## src/rtl/obstacle_scroller.sv

```systemverilog
// Multi-slot obstacle engine on the game-tick clock: spawn spacing, speed ramp, RUN/HIT FSM.
// Optional retire score counter behind macro OBSTACLE_SCORE_EN.
module obstacle_scroller #(
   parameter int         NUM_OBS    = 3,
   parameter int         XW         = 10,
   parameter int         SPAWN_X    = 783,
   parameter int         EXIT_OX    = 670,
   parameter int         HIT_LO     = 473,
   parameter int         HIT_HI     = 660,
   parameter int         STEP_INIT  = 10,
   parameter int         STEP_MAX   = 20,
   parameter int         RAMP_TICKS = 500,
   parameter int         MIN_GAP    = 40,
   parameter logic [7:0] GAP_MASK   = 8'h3F
) (
   input  logic                  clk_obstacle,
   input  logic                  reset,
   input  logic                  game_run,
   input  logic                  dino_grounded,
   output logic [NUM_OBS*XW-1:0] obs_ox,
   output logic [NUM_OBS-1:0]    obs_active,
   output logic [5:0]            step,
   output logic                  collision,
   output logic [1:0]            state
`ifdef OBSTACLE_SCORE_EN
   ,
   output logic [15:0]           score
`endif
);

   typedef enum logic [1:0] {
      S_IDLE = 2'b00,
      S_RUN  = 2'b01,
      S_HIT  = 2'b10
   } state_t;

   localparam int RW = (RAMP_TICKS > 1) ? $clog2(RAMP_TICKS) : 1;
   localparam int CW = $clog2(NUM_OBS + 1);

   // A sprite's left edge is SPAWN_X - ox, so never let a slot travel past SPAWN_X.
   localparam logic [XW:0]    EXIT_V     = (SPAWN_X < EXIT_OX) ? (XW+1)'(SPAWN_X) : (XW+1)'(EXIT_OX);
   localparam logic [XW-1:0]  HIT_LO_V   = XW'(HIT_LO);
   localparam logic [XW-1:0]  HIT_HI_V   = XW'(HIT_HI);
   localparam logic [5:0]     STEP_INI_V = 6'(STEP_INIT);
   localparam logic [5:0]     STEP_MAX_V = 6'(STEP_MAX);
   localparam logic [RW-1:0]  RAMP_LAST  = RW'(RAMP_TICKS - 1);
   localparam logic [RW-1:0]  RAMP_ONE   = RW'(1);
   localparam logic [7:0]     MIN_GAP_V  = 8'(MIN_GAP);
   localparam logic [NUM_OBS-1:0] SLOT_ONE = NUM_OBS'(1);

   state_t               state_q, state_d;
   logic [XW-1:0]        ox_q [NUM_OBS];
   logic [XW-1:0]        ox_d [NUM_OBS];
   logic [NUM_OBS-1:0]   act_q, act_d;
   logic [5:0]           step_q, step_d;
   logic [RW-1:0]        ramp_q, ramp_d;
   logic [7:0]           gap_q, gap_d;
   logic [7:0]           lfsr_q, lfsr_d;
   logic                 hit_now;
   logic                 moving;
   logic [NUM_OBS-1:0]   free_oh;
   logic [XW:0]          sum;
`ifdef OBSTACLE_SCORE_EN
   logic [15:0]          score_q, score_d;
   logic [CW-1:0]        retire_cnt;
   logic [16:0]          score_sum;
`endif

   always_comb begin
      hit_now = 1'b0;
      for (int i = 0; i < NUM_OBS; i++) begin
         if (act_q[i] && (ox_q[i] >= HIT_LO_V) && (ox_q[i] < HIT_HI_V))
            hit_now = 1'b1;
      end
      hit_now = hit_now & dino_grounded;
   end

   assign moving  = (state_q == S_RUN) && game_run && !hit_now;
   // One-hot of the lowest clear bit; zero when every slot is busy.
   assign free_oh = ~act_q & (act_q + SLOT_ONE);

   always_comb begin
      state_d = state_q;
      case (state_q)
         S_IDLE:  if (game_run) state_d = S_RUN;
         S_RUN:   if (game_run && hit_now) state_d = S_HIT;
         S_HIT:   state_d = S_HIT;
         default: state_d = S_IDLE;
      endcase
   end

   always_comb begin
      ox_d   = ox_q;
      act_d  = act_q;
      step_d = step_q;
      ramp_d = ramp_q;
      gap_d  = gap_q;
      sum    = '0;
      lfsr_d = (lfsr_q == 8'h00) ? 8'hA5
             : {lfsr_q[6:0], lfsr_q[7] ^ lfsr_q[5] ^ lfsr_q[4] ^ lfsr_q[3]};
`ifdef OBSTACLE_SCORE_EN
      retire_cnt = '0;
`endif
      if (state_q == S_IDLE)
         gap_d = MIN_GAP_V;
      if (moving) begin
         for (int i = 0; i < NUM_OBS; i++) begin
            if (act_q[i]) begin
               sum = {1'b0, ox_q[i]} + (XW+1)'(step_q);
               if (sum >= EXIT_V) begin
                  act_d[i] = 1'b0;
                  ox_d[i]  = '0;
`ifdef OBSTACLE_SCORE_EN
                  retire_cnt = retire_cnt + CW'(1);
`endif
               end else begin
                  ox_d[i] = sum[XW-1:0];
               end
            end
         end
         // Spawn judges free slots from pre-tick flags, so a slot retired now waits a tick.
         if (gap_q == 8'd0) begin
            if (|free_oh) begin
               for (int i = 0; i < NUM_OBS; i++) begin
                  if (free_oh[i]) begin
                     act_d[i] = 1'b1;
                     ox_d[i]  = '0;
                  end
               end
               gap_d = MIN_GAP_V + (lfsr_q & GAP_MASK);
            end
         end else begin
            gap_d = gap_q - 8'd1;
         end
         if (ramp_q == RAMP_LAST) begin
            ramp_d = '0;
            if (step_q < STEP_MAX_V)
               step_d = step_q + 6'd1;
         end else begin
            ramp_d = ramp_q + RAMP_ONE;
         end
      end
   end

`ifdef OBSTACLE_SCORE_EN
   always_comb begin
      score_sum = {1'b0, score_q} + 17'(retire_cnt);
      score_d   = score_sum[16] ? 16'hFFFF : score_sum[15:0];
   end
`endif

   always_ff @(posedge clk_obstacle) begin
      if (reset) begin
         state_q <= S_IDLE;
         for (int i = 0; i < NUM_OBS; i++) ox_q[i] <= '0;
         act_q   <= '0;
         step_q  <= STEP_INI_V;
         ramp_q  <= '0;
         gap_q   <= MIN_GAP_V;
         lfsr_q  <= 8'hA5;
`ifdef OBSTACLE_SCORE_EN
         score_q <= '0;
`endif
      end else begin
         state_q <= state_d;
         for (int i = 0; i < NUM_OBS; i++) ox_q[i] <= ox_d[i];
         act_q   <= act_d;
         step_q  <= step_d;
         ramp_q  <= ramp_d;
         gap_q   <= gap_d;
         lfsr_q  <= lfsr_d;
`ifdef OBSTACLE_SCORE_EN
         score_q <= score_d;
`endif
      end
   end

   always_comb begin
      obs_ox = '0;
      for (int i = 0; i < NUM_OBS; i++) obs_ox[i*XW +: XW] = ox_q[i];
   end

   assign obs_active = act_q;
   assign step       = step_q;
   assign collision  = (state_q == S_HIT);
   assign state      = state_q;
`ifdef OBSTACLE_SCORE_EN
   assign score      = score_q;
`endif

endmodule

```

## config.mk

```make
export PLATFORM = asap7
export DESIGN_NAME = obstacle_scroller
export DESIGN_NICKNAME = d
export VERILOG_FILES = /design/src/rtl/obstacle_scroller.sv
export SDC_FILE = /design/constraint.sdc
export NUM_CORES = 1
export LEC_CHECK = 0
export BUFFER_PORTS_ARGS = -buffer_cell BUFx3_ASAP7_75t_R
export CAP_MARGIN = 20
export CORE_MARGIN = 1.2
export CORE_UTILIZATION = 50
export CORNER = BC
export DETAILED_ROUTE_END_ITERATION = 8
export PLACE_DENSITY = 0.78
export SETUP_SLACK_MARGIN = 5.0
export SYNTH_ARGS = -nofsm -noshare
export SYNTH_HDL_FRONTEND = slang
export SYNTH_SLANG_ARGS = --single-unit
```

## constraint.sdc

```tcl
# times in ps, capacitances in fF
create_clock -name clk_obstacle -period 390 [get_ports clk_obstacle]
set_input_delay 19.5 -clock clk_obstacle [delete_from_list [all_inputs] [get_ports clk_obstacle]]
set_output_delay 19.5 -clock clk_obstacle [all_outputs]
set_load 0.5 [all_outputs]
```

==> flow_metrics.tcl, run 1 <==
set metrics [dict create \
    hold_start "game_run" \
    seq_area_sq_um 19.2 \
    p_seq_share_pct 49.2 \
    clk_pin_slew_ps 17 \
    drt.antenna.violating_nets 0 \
    dieArea_sq_um 203 \
    ys_warn_count 1 \
    port_buffers 45 \
    powerDensity_nw_per_um2 7450 \
    power_frac_clock_pct 39.0 \
    synth.area.top_cells "DFFHQNx1 27%, XNOR2x2 5.5%, OR3x1 4.7%" \
    synth_comb_area_leader "simple AND/OR/NAND/NOR gates" \
    synth_top_flop_cell "DFFHQNx1" \
    intPower_w 0.000419 \
    wl_per_cell_um 2.11 \
    fmax_mhz 2890 \
    synthArstFlopShare_pct 0 \
    synthDistinctLibCells 45 \
    syn_nets 581 \
    synth_area_per_cell_sq_um 0.122 \
    cts_tree "built" \
    num_rows 43 \
    reg2reg_slack_ps 45 \
    h-tree-depth 3 \
    synth_compound_area_share_pct 24.5 \
    synth_top_cell_area_share_pct 27.5 \
    cts_buffer_depth 2 \
    tns_ps 0 \
    wl_um 1440 \
    drc 0 \
    ys_seq_elements 66 \
    ios 46 \
    fillers 739 \
    worstPathRequired_ps 424 \
    die_h_um 14.2 \
    swShare_pct 24.9 \
    layout-drive-gt1-share_pct 35.0 \
    grt_pass1_wl_um 2320 \
    grt_setup_unrepaired "no" \
    synth_area_leader_cell "DFFHQNx1" \
    slowest_stage "DFFHQNx1" \
    crit_path_end_kind "register" \
    vdd_drop_max_mv 3.33 \
    cts_made_buffers 9 \
    fin_skew_ps 3.34 \
    holdPathEnd "state[0]" \
    synth_xor_area_share_pct 7.12 \
    stdcell_area_sq_um 74.9 \
    coreArea_sq_um 137 \
    nets 598 \
    fin_total_pwr_w 0.000558 \
    multi_input_comb_area_sq_um 44.0 \
    synthAdderAreaFrac_pct 2.66 \
    outcome "complete, no violations" \
    critical_path.reg2reg.startpoint "step[1]" \
    clockRootBuffer "BUFx4" \
    period_share_pct 88.6 \
    yosys-top-cells-count "66 x DFFHQNx1, 58 x INVx1, 38 x OR3x1" \
    synth_cells 573 \
    p_comb_share_pct 11.8 \
    synth-simple-area-share_pct 28.5 \
    whs_ps 5.91 \
    pre_cts_slack_ps 50.7 \
    yosysMostFrequentCell "DFFHQNx1" \
    cp.arrival_ps 379 \
    fin_crit_ps 345 \
    areaGrowthSynthToFinish_pct 6.93 \
    maxCapViolations 0 \
    clock_latency_ps 48 \
    hold_depth 5 \
    grt_use_total_pct 8.88 \
    yosysSeqAreaShare_pct 27.5 \
    cp-start-kind "register" \
    r2r-end "obs_active[0]" \
    drv_slew 0 \
    cp_cell_sequence "INVx1, FAx1, INVx1, FAx1, XNOR2x2, XNOR2x2, OA211x2, OR5x1, AND3x1, AO21x1, OA211x2, AOI211x1" \
    first_iter_violations 136 \
    diodes 0 \
    post_dp_cell_area_sq_um 72.9 \
    min-delay-path-class "input pin to register" \
    fp.dieW_um 14.2 \
    gr-total-overflow 0 \
    vias_per_cell 7.90 \
    post-cts-setup-buffers 0 \
    reg2reg_depth 12 \
    critPathKind "register to register" \
    grt_max_degree 39 \
    setup_viol 0 \
    worst_slack_ps 44.5 \
    grt_pass1_vias 4931 \
    finalHoldViolations 0 \
    cts_num_sinks 66 \
    max_stage_delay_ps 41 \
    vias 5369 \
    path_max_fanout 4 \
    p_leak_nw 50.8 \
    crit_start "step[1]" \
    first_pass_iters 4 \
    gp_routability_congestion 0.550 \
    netlist_area_sq_um 70.0 \
    hpwl_um 1070 \
    p_switching_w 0.000139 \
    worst_slew_pin_slew_ps 136 \
    relSlewSlack_pct 57.6 \
    start_util_pct 51.2 \
]
==> layout by cell type, fill, tap and decap left out, drive strengths merged, types with 5 or more instances in the layout <==
cell / instances
NAND2: 31
BUF: 67
AND4: 11
OR5: 8
AOI21: 21
XOR2: 6
OA211: 16
OAI21: 11
MAJ: 8
OA22: 6
OR2: 24
OR4: 19
AO32: 8
OR3: 41
OA21: 19
AO21: 32
INV: 59
AOI211: 6
AO22: 5
OAI22: 7
AND2: 25
DFFHQN: 66
NOR2: 30
AND3: 18
XNOR2: 25
==> critical path: cells and delay by family (launching register included) <==
kind	cells	cell delay [ps]
AO/OA/AOI/OAI	4	89
XOR/XNOR	2	53
adder cells (fa/ha/maj)	2	59
buffers and inverters	2	40
flip-flops	1	41
AND/OR/NAND/NOR	2	49
==> power by group through the flow <==
stage	logic, W	registers, W	clock network [W]
3_5_place_dp	0.0000652	0.000283	0
4_1_cts	0.0000657	0.000274	0.000220
5_1_grt	0.0000687	0.000275	0.000227
6_report	0.0000658	0.000274	0.000218
2_1_floorplan	0.0000608	0.000279	0
3_3_place_gp	0.0000646	0.000283	0
==> cells by family (layout without fill, tap and decap cells) <==
| kind of cell | count (synthesis) | in the layout |
|---|---|---|
| and+or+nand+nor | 214 | 214 |
| AOI/OAI and AO/OA | 145 | 145 |
| buffers and inverters | 105 | 126 |
| DFF | 66 | 66 |
| xor gates and xnor gates | 31 | 31 |
| adders and majority gates | 12 | 12 |
==> per-stage QoR <==
stage               util (%)  std cells
finish                  54.8        680
global route            54.8        680
CTS                     54.8        680
detailed placement      53.3        664
global placement        53.3        664
floorplan                  -        573
==> how the worst max path moves through the flow <==
stage                          endpoint  slack [ps]  cells past startpoint
after detailed placement      obs_ox[7]          51                     12
after global placement        obs_ox[2]          55                     12
after global routing      obs_active[0]          36                     12
after floorplan           obs_active[0]          53                     13
after CTS                 obs_active[0]          46                     12
final                     obs_active[0]          45                     12
==> final cells by class <==
type	instances	share of cell area, %
multi-input cells	402	58.7
flip-flops and latches	66	25.7
repair buffers	52	6.13
inverters	59	3.47
well taps	86	3.35
clock buffers	15	2.63
==> per-layer routing <==
layer,global-route usage (%),wire (um),vias to the layer above
M1,-,-,2034
M2,18.9,489,2916
M3,19.2,755,363
M4,2.29,147,56
M5,2.58,45,0
M6,0,0,0
M7,0,0,-
==> registers in the layout, indices dropped and copies added (netlist names) <==
register,cells
obs_active,3
step,6
obs_ox,30
lfsr_q,8
ramp_q,9
gap_q,8
state,2
==> repair_timing <==
action                                 4_1_cts  5_1_grt
endpoints found under the hold margin        1        0
gates resized for setup                      0        0
hold buffers                                 1        0
No activity file was read; power rests on OpenSTA's default activity.
==> inputs of run 2 (changes only) <==
--- a/config.mk
+++ b/config.mk
@@ -12,6 +12,7 @@
 export CORNER = BC
 export DETAILED_ROUTE_END_ITERATION = 8
 export PLACE_DENSITY = 0.78
+export REMOVE_ABC_BUFFERS = 1
 export SETUP_SLACK_MARGIN = 5.0
 export SYNTH_ARGS = -nofsm -noshare
 export SYNTH_HDL_FRONTEND = slang
==> run 2 against run 1 <==
Non-clock buffer count increased by 3. Final area increased by 0.76%. Fmax increased by 0.59%. Critical endpoint is now obs_ox[2].
==> flow_metrics.tcl, run 2 (same netlist as run 1, synthesis figures left out) <==
set metrics [dict create \
    gr-max-usage-layer "M2" \
    p_seq_share_pct 46.3 \
    drv_slew 0 \
    p_comb_share_pct 11.6 \
    finalHoldViolations 0 \
    swShare_pct 24.7 \
    grtUsagem3_pct 17.4 \
    vias_per_cell 7.81 \
    fin_crit_ps 343 \
    fmax_mhz 2910 \
    layout-drive-gt1-share_pct 35.5 \
    die_h_um 14.2 \
    gr-total-overflow 0 \
    grt_setup_unrepaired "no" \
    fp.dieW_um 14.2 \
    start_util_pct 51.2 \
    min-delay-path-class "input pin to register" \
    grt_pass1_wl_um 2330 \
    critPathKind "register to register" \
    dieArea_sq_um 203 \
    powerDensity_nw_per_um2 7800 \
    worst_slack_ps 46.5 \
    cts_num_sinks 66 \
    clockRootBuffer "BUFx4" \
    post-cts-setup-buffers 0 \
    final_cell_mix "66 x DFFHQNx1, 58 x INVx1, 54 x BUFx3" \
    grt_use_m2_pct 21.0 \
    crit_start "step[1]" \
    diodes 0 \
    drc 0 \
    worst_slew_pin_slew_ps 138 \
    worstPathRequired_ps 425 \
    cts_buffer_depth 2 \
    fin_skew_ps 2.86 \
    cts_tree "built" \
    crit_path_end_kind "register" \
    first_pass_iters 4 \
    grt_pass1_vias 4794 \
    grt_max_degree 39 \
    coreArea_sq_um 137 \
    wl_per_cell_um 2.11 \
    num_rows 43 \
    cp.arrival_ps 378 \
    final_common_cell "DFFHQNx1" \
    pre_cts_slack_ps 53.0 \
    clock_latency_ps 47 \
    nets 601 \
    h-tree-depth 3 \
    outcome "complete, no violations" \
    gp_routability_congestion 0.573 \
    power_frac_clock_pct 42.1 \
    wl_um 1440 \
    hold_start "reset" \
    port_buffers 45 \
    placed_cells 667 \
    grt_use_total_pct 8.94 \
    path_max_fanout 4 \
    p_leak_nw 51.4 \
    largest_register_ff_count 30 \
    period_share_pct 88.1 \
    first_iter_violations 168 \
    cts_made_buffers 9 \
    p_switching_w 0.000145 \
    drt.antenna.violating_nets 0 \
    intPower_w 0.000443 \
    hpwl_um 1070 \
    vdd_drop_max_mv 3.09 \
    setup_viol 0 \
    fin_cells 684 \
    post_cts_resized 0 \
    relSlewSlack_pct 56.8 \
    maxCapViolations 0 \
    critical_path.reg2reg.startpoint "step[1]" \
    clk_pin_slew_ps 17 \
    m4_usage_pct 2.56 \
    vias 5344 \
    ios 46 \
    areaGrowthSynthToFinish_pct 7.74 \
    tns_ps 0 \
    cp-start-kind "register" \
]
run 2: changes by cell type in the layout (fill, tap and decap cells not counted):
cell	change
BUFx4f	+2
BUFx24	+1
BUFx2	-2
BUFx12	-1
BUFx6f	-1
INVx3	+1
BUFx3	+4
run 2: timing repair:
action / in CTS / in global routing
hold buffers: 1 / 0
endpoints found under the hold margin: 1 / 0
setup endpoints to repair: 0 / 0
run 2: area by class of cell:
class                      count  area (sq um)
fill                         719          61.2
clock inverter                 1        0.0729
tap                           86          2.51
multi-input combinational    402          44.0
clock buffer                  15          2.26
inverter                      59          2.60
timing repair buffer          55          4.80
sequential                    66          19.2
run 2: final timing paths:
path | end | slack [ps] | cells after the start
hold reg to reg | lfsr_q[7] | 35 | 1
setup reg to reg | obs_ox[2] | 47 | 12
hold / removal | obs_ox[23] | 8 | 2
setup / recovery | obs_ox[2] | 47 | 12
run 2: through the flow:
stage	hold WS (ps)	total power, W	utilization, %	cell area (sq um)
6_report	7.53	0.000588	55.2	75.5
5_1_grt	7.01	0.000601	55.2	75.5
4_1_cts	7.04	0.000589	55.2	75.5
3_5_place_dp	35.2	0.000349	53.5	73.1
3_3_place_gp	33.5	0.000349	53.5	73.1
2_1_floorplan	14.2	0.000331	-	65.8
run 2: layer usage:
layer	up-vias	routed length, um
M1	2041	-
M2	2911	555
M3	349	696
M4	43	146
M5	0	45
M6	0	0
M7	-	0
run 2: worst max-delay path: stages, from the launching register on:
cell and delay [ps]:
DFFHQNx1 40, INVx1 24, FAx1 33, INVx1 14, FAx1 26, XNOR2x2 28
XNOR2x2 25, OA211x2 28, OR5x1 33, AND3x1 16, AO21x1 22, OR3x1 27
OAI22x1 12
run 2: power by group through the flow:
stage | sequential [W] | combinational (W) | clock (W)
2_1_floorplan | 0.000284 | 0.0000474 | 0
3_3_place_gp | 0.000282 | 0.0000669 | 0
3_5_place_dp | 0.000282 | 0.0000675 | 0
4_1_cts | 0.000273 | 0.0000679 | 0.000248
5_1_grt | 0.000273 | 0.0000709 | 0.000257
6_report | 0.000273 | 0.0000682 | 0.000248
==> inputs of run 3 (changes only) <==
--- a/config.mk
+++ b/config.mk
@@ -11,9 +11,10 @@
 export CORE_UTILIZATION = 50
 export CORNER = BC
 export DETAILED_ROUTE_END_ITERATION = 8
-export PLACE_DENSITY = 0.78
+export PLACE_DENSITY = 0.66
 export REMOVE_ABC_BUFFERS = 1
 export SETUP_SLACK_MARGIN = 5.0
+export SLEW_MARGIN = 20
 export SYNTH_ARGS = -nofsm -noshare
 export SYNTH_HDL_FRONTEND = slang
 export SYNTH_SLANG_ARGS = --single-unit
==> run 3 against run 2 <==
Combinational power grew 0.6%. Cell count up 0.29%. Clock power up 8%. Via count shrank 1.8%. Clock-buffer cell count fell by 2. Core utilization rose by 0.26 points. Fmax up 0.29%. Final area rose by 0.46%. Global-route usage fell by 0.082 points.
==> flow_metrics.tcl, run 3 (same netlist as run 1, synthesis figures left out) <==
set metrics [dict create \
    outcome "complete, no violations" \
    vias_per_cell 7.65 \
    largest_register_ff_count 30 \
    gp_routability_congestion 0.559 \
    p_leak_nw 51.8 \
    grt_pass1_vias 4684 \
    wl_m4_um 120 \
    maxCapViolations 0 \
    grt_max_degree 39 \
    grt_setup_unrepaired "no" \
    grt_use_total_pct 8.86 \
    drc 0 \
    wl_m3_um 686 \
    powerDensity_nw_per_um2 8020 \
    cts_tree "built" \
    finalHoldViolations 0 \
    tns_ps 0 \
    wl_um 1450 \
    fin_skew_ps 3.44 \
    final_common_cell "DFFHQNx1" \
    fmax_mhz 2920 \
    diodes 0 \
    vias 5248 \
    drv_slew 0 \
    gr-total-overflow 0 \
    port_buffers 45 \
    cts_num_sinks 66 \
    vdd_drop_max_mv 4.07 \
    hpwl_um 1090 \
    clk_pin_slew_ps 18 \
    crit_path_end_kind "register" \
    clockRootBuffer "BUFx4" \
    critPathKind "register to register" \
    h-tree-depth 3 \
    relSlewSlack_pct 56.8 \
    first_pass_iters 4 \
    cp.arrival_ps 378 \
    path_max_fanout 4 \
    fp.dieW_um 14.2 \
    wl_per_cell_um 2.11 \
    pre_cts_slack_ps 52.3 \
    min-delay-path-class "input pin to register" \
    fin_crit_ps 342 \
    drt.antenna.violating_nets 0 \
    cts_buffer_depth 2 \
    layout-drive-gt1-share_pct 35.7 \
    worst_slack_ps 47.5 \
    cts_made_buffers 9 \
    areaGrowthSynthToFinish_pct 8.24 \
    worstPathRequired_ps 425 \
    worst_slew_pin_slew_ps 138 \
    dieArea_sq_um 203 \
    start_util_pct 51.2 \
    num_rows 43 \
    final_cell_mix "66 x DFFHQNx1, 58 x INVx1, 56 x BUFx3" \
    coreArea_sq_um 137 \
    first_iter_violations 169 \
    whs_ps 6.47 \
    period_share_pct 87.8 \
    die_h_um 14.2 \
    nets 603 \
    wirelength_m2_um 603 \
    fillers 766 \
    clock_latency_ps 48 \
    cp-start-kind "register" \
    setup_viol 0 \
    ios 46 \
    grt_pass1_wl_um 2270 \
]
[run 3: power by group]
part	total (W)	internal [W]	switching, W
combinational	0.0000686	0.0000312	0.0000374
clock	0.000267	0.000162	0.000105
sequential	0.000272	0.000263	0.00000898
[run 3: final timing paths]
kind | cells past startpoint | to | startpoint | slack (ps)
worst max-delay path | 12 | obs_ox[2] | step[1] | 48
worst min-delay path | 5 | state[0] | game_run | 6
worst max register to register | 12 | obs_ox[2] | step[1] | 48
worst min register to register | 1 | lfsr_q[7] | lfsr_q[6] | 35
[run 3: through the flow]
step | area, sq um | util [%] | std cells | total power, W
4_1_cts | 75.8 | 55.5 | 686 | 0.000610
3_3_place_gp | 73.2 | 53.6 | 669 | 0.000350
3_5_place_dp | 73.2 | 53.6 | 669 | 0.000350
6_report | 75.8 | 55.5 | 686 | 0.000608
5_1_grt | 75.8 | 55.5 | 686 | 0.000622
2_1_floorplan | 65.8 | - | 527 | 0.000331
[run 3: final cells by class]
type | instances | area (sq um) | share of cell area [%]
Multi-Input combinational cell | 402 | 44.0 | 58.0
Clock buffer | 13 | 2.26 | 2.98
Tap cell | 86 | 2.51 | 3.31
Timing Repair Buffer | 57 | 4.97 | 6.56
Clock inverter | 3 | 0.248 | 0.327
Sequential cell | 66 | 19.2 | 25.4
Inverter | 59 | 2.60 | 3.42
[run 3: critical path, stage by stage, from the launching register on]
cell and delay (ps):
DFFHQNx1 40, INVx1 24, FAx1 33, INVx1 15, FAx1 26, XNOR2x2 28
XNOR2x2 25, OA211x2 28, OR5x1 33, AND3x1 16, AO21x1 21, OR3x1 28
OAI22x1 12
[run 3: timing repair]
item	in CTS	in global routing
resized for setup	0	0
endpoints found under the hold margin	1	0
hold buffers	1	0
setup buffers	0	0
[run 3: layer usage]
layer  global-route usage, %  share of wire, %
M2                      21.1                42
M3                      17.0                47
M4                      2.29               8.3
M5                      2.91               2.6
M6                         0                 0
M7                         0                 0
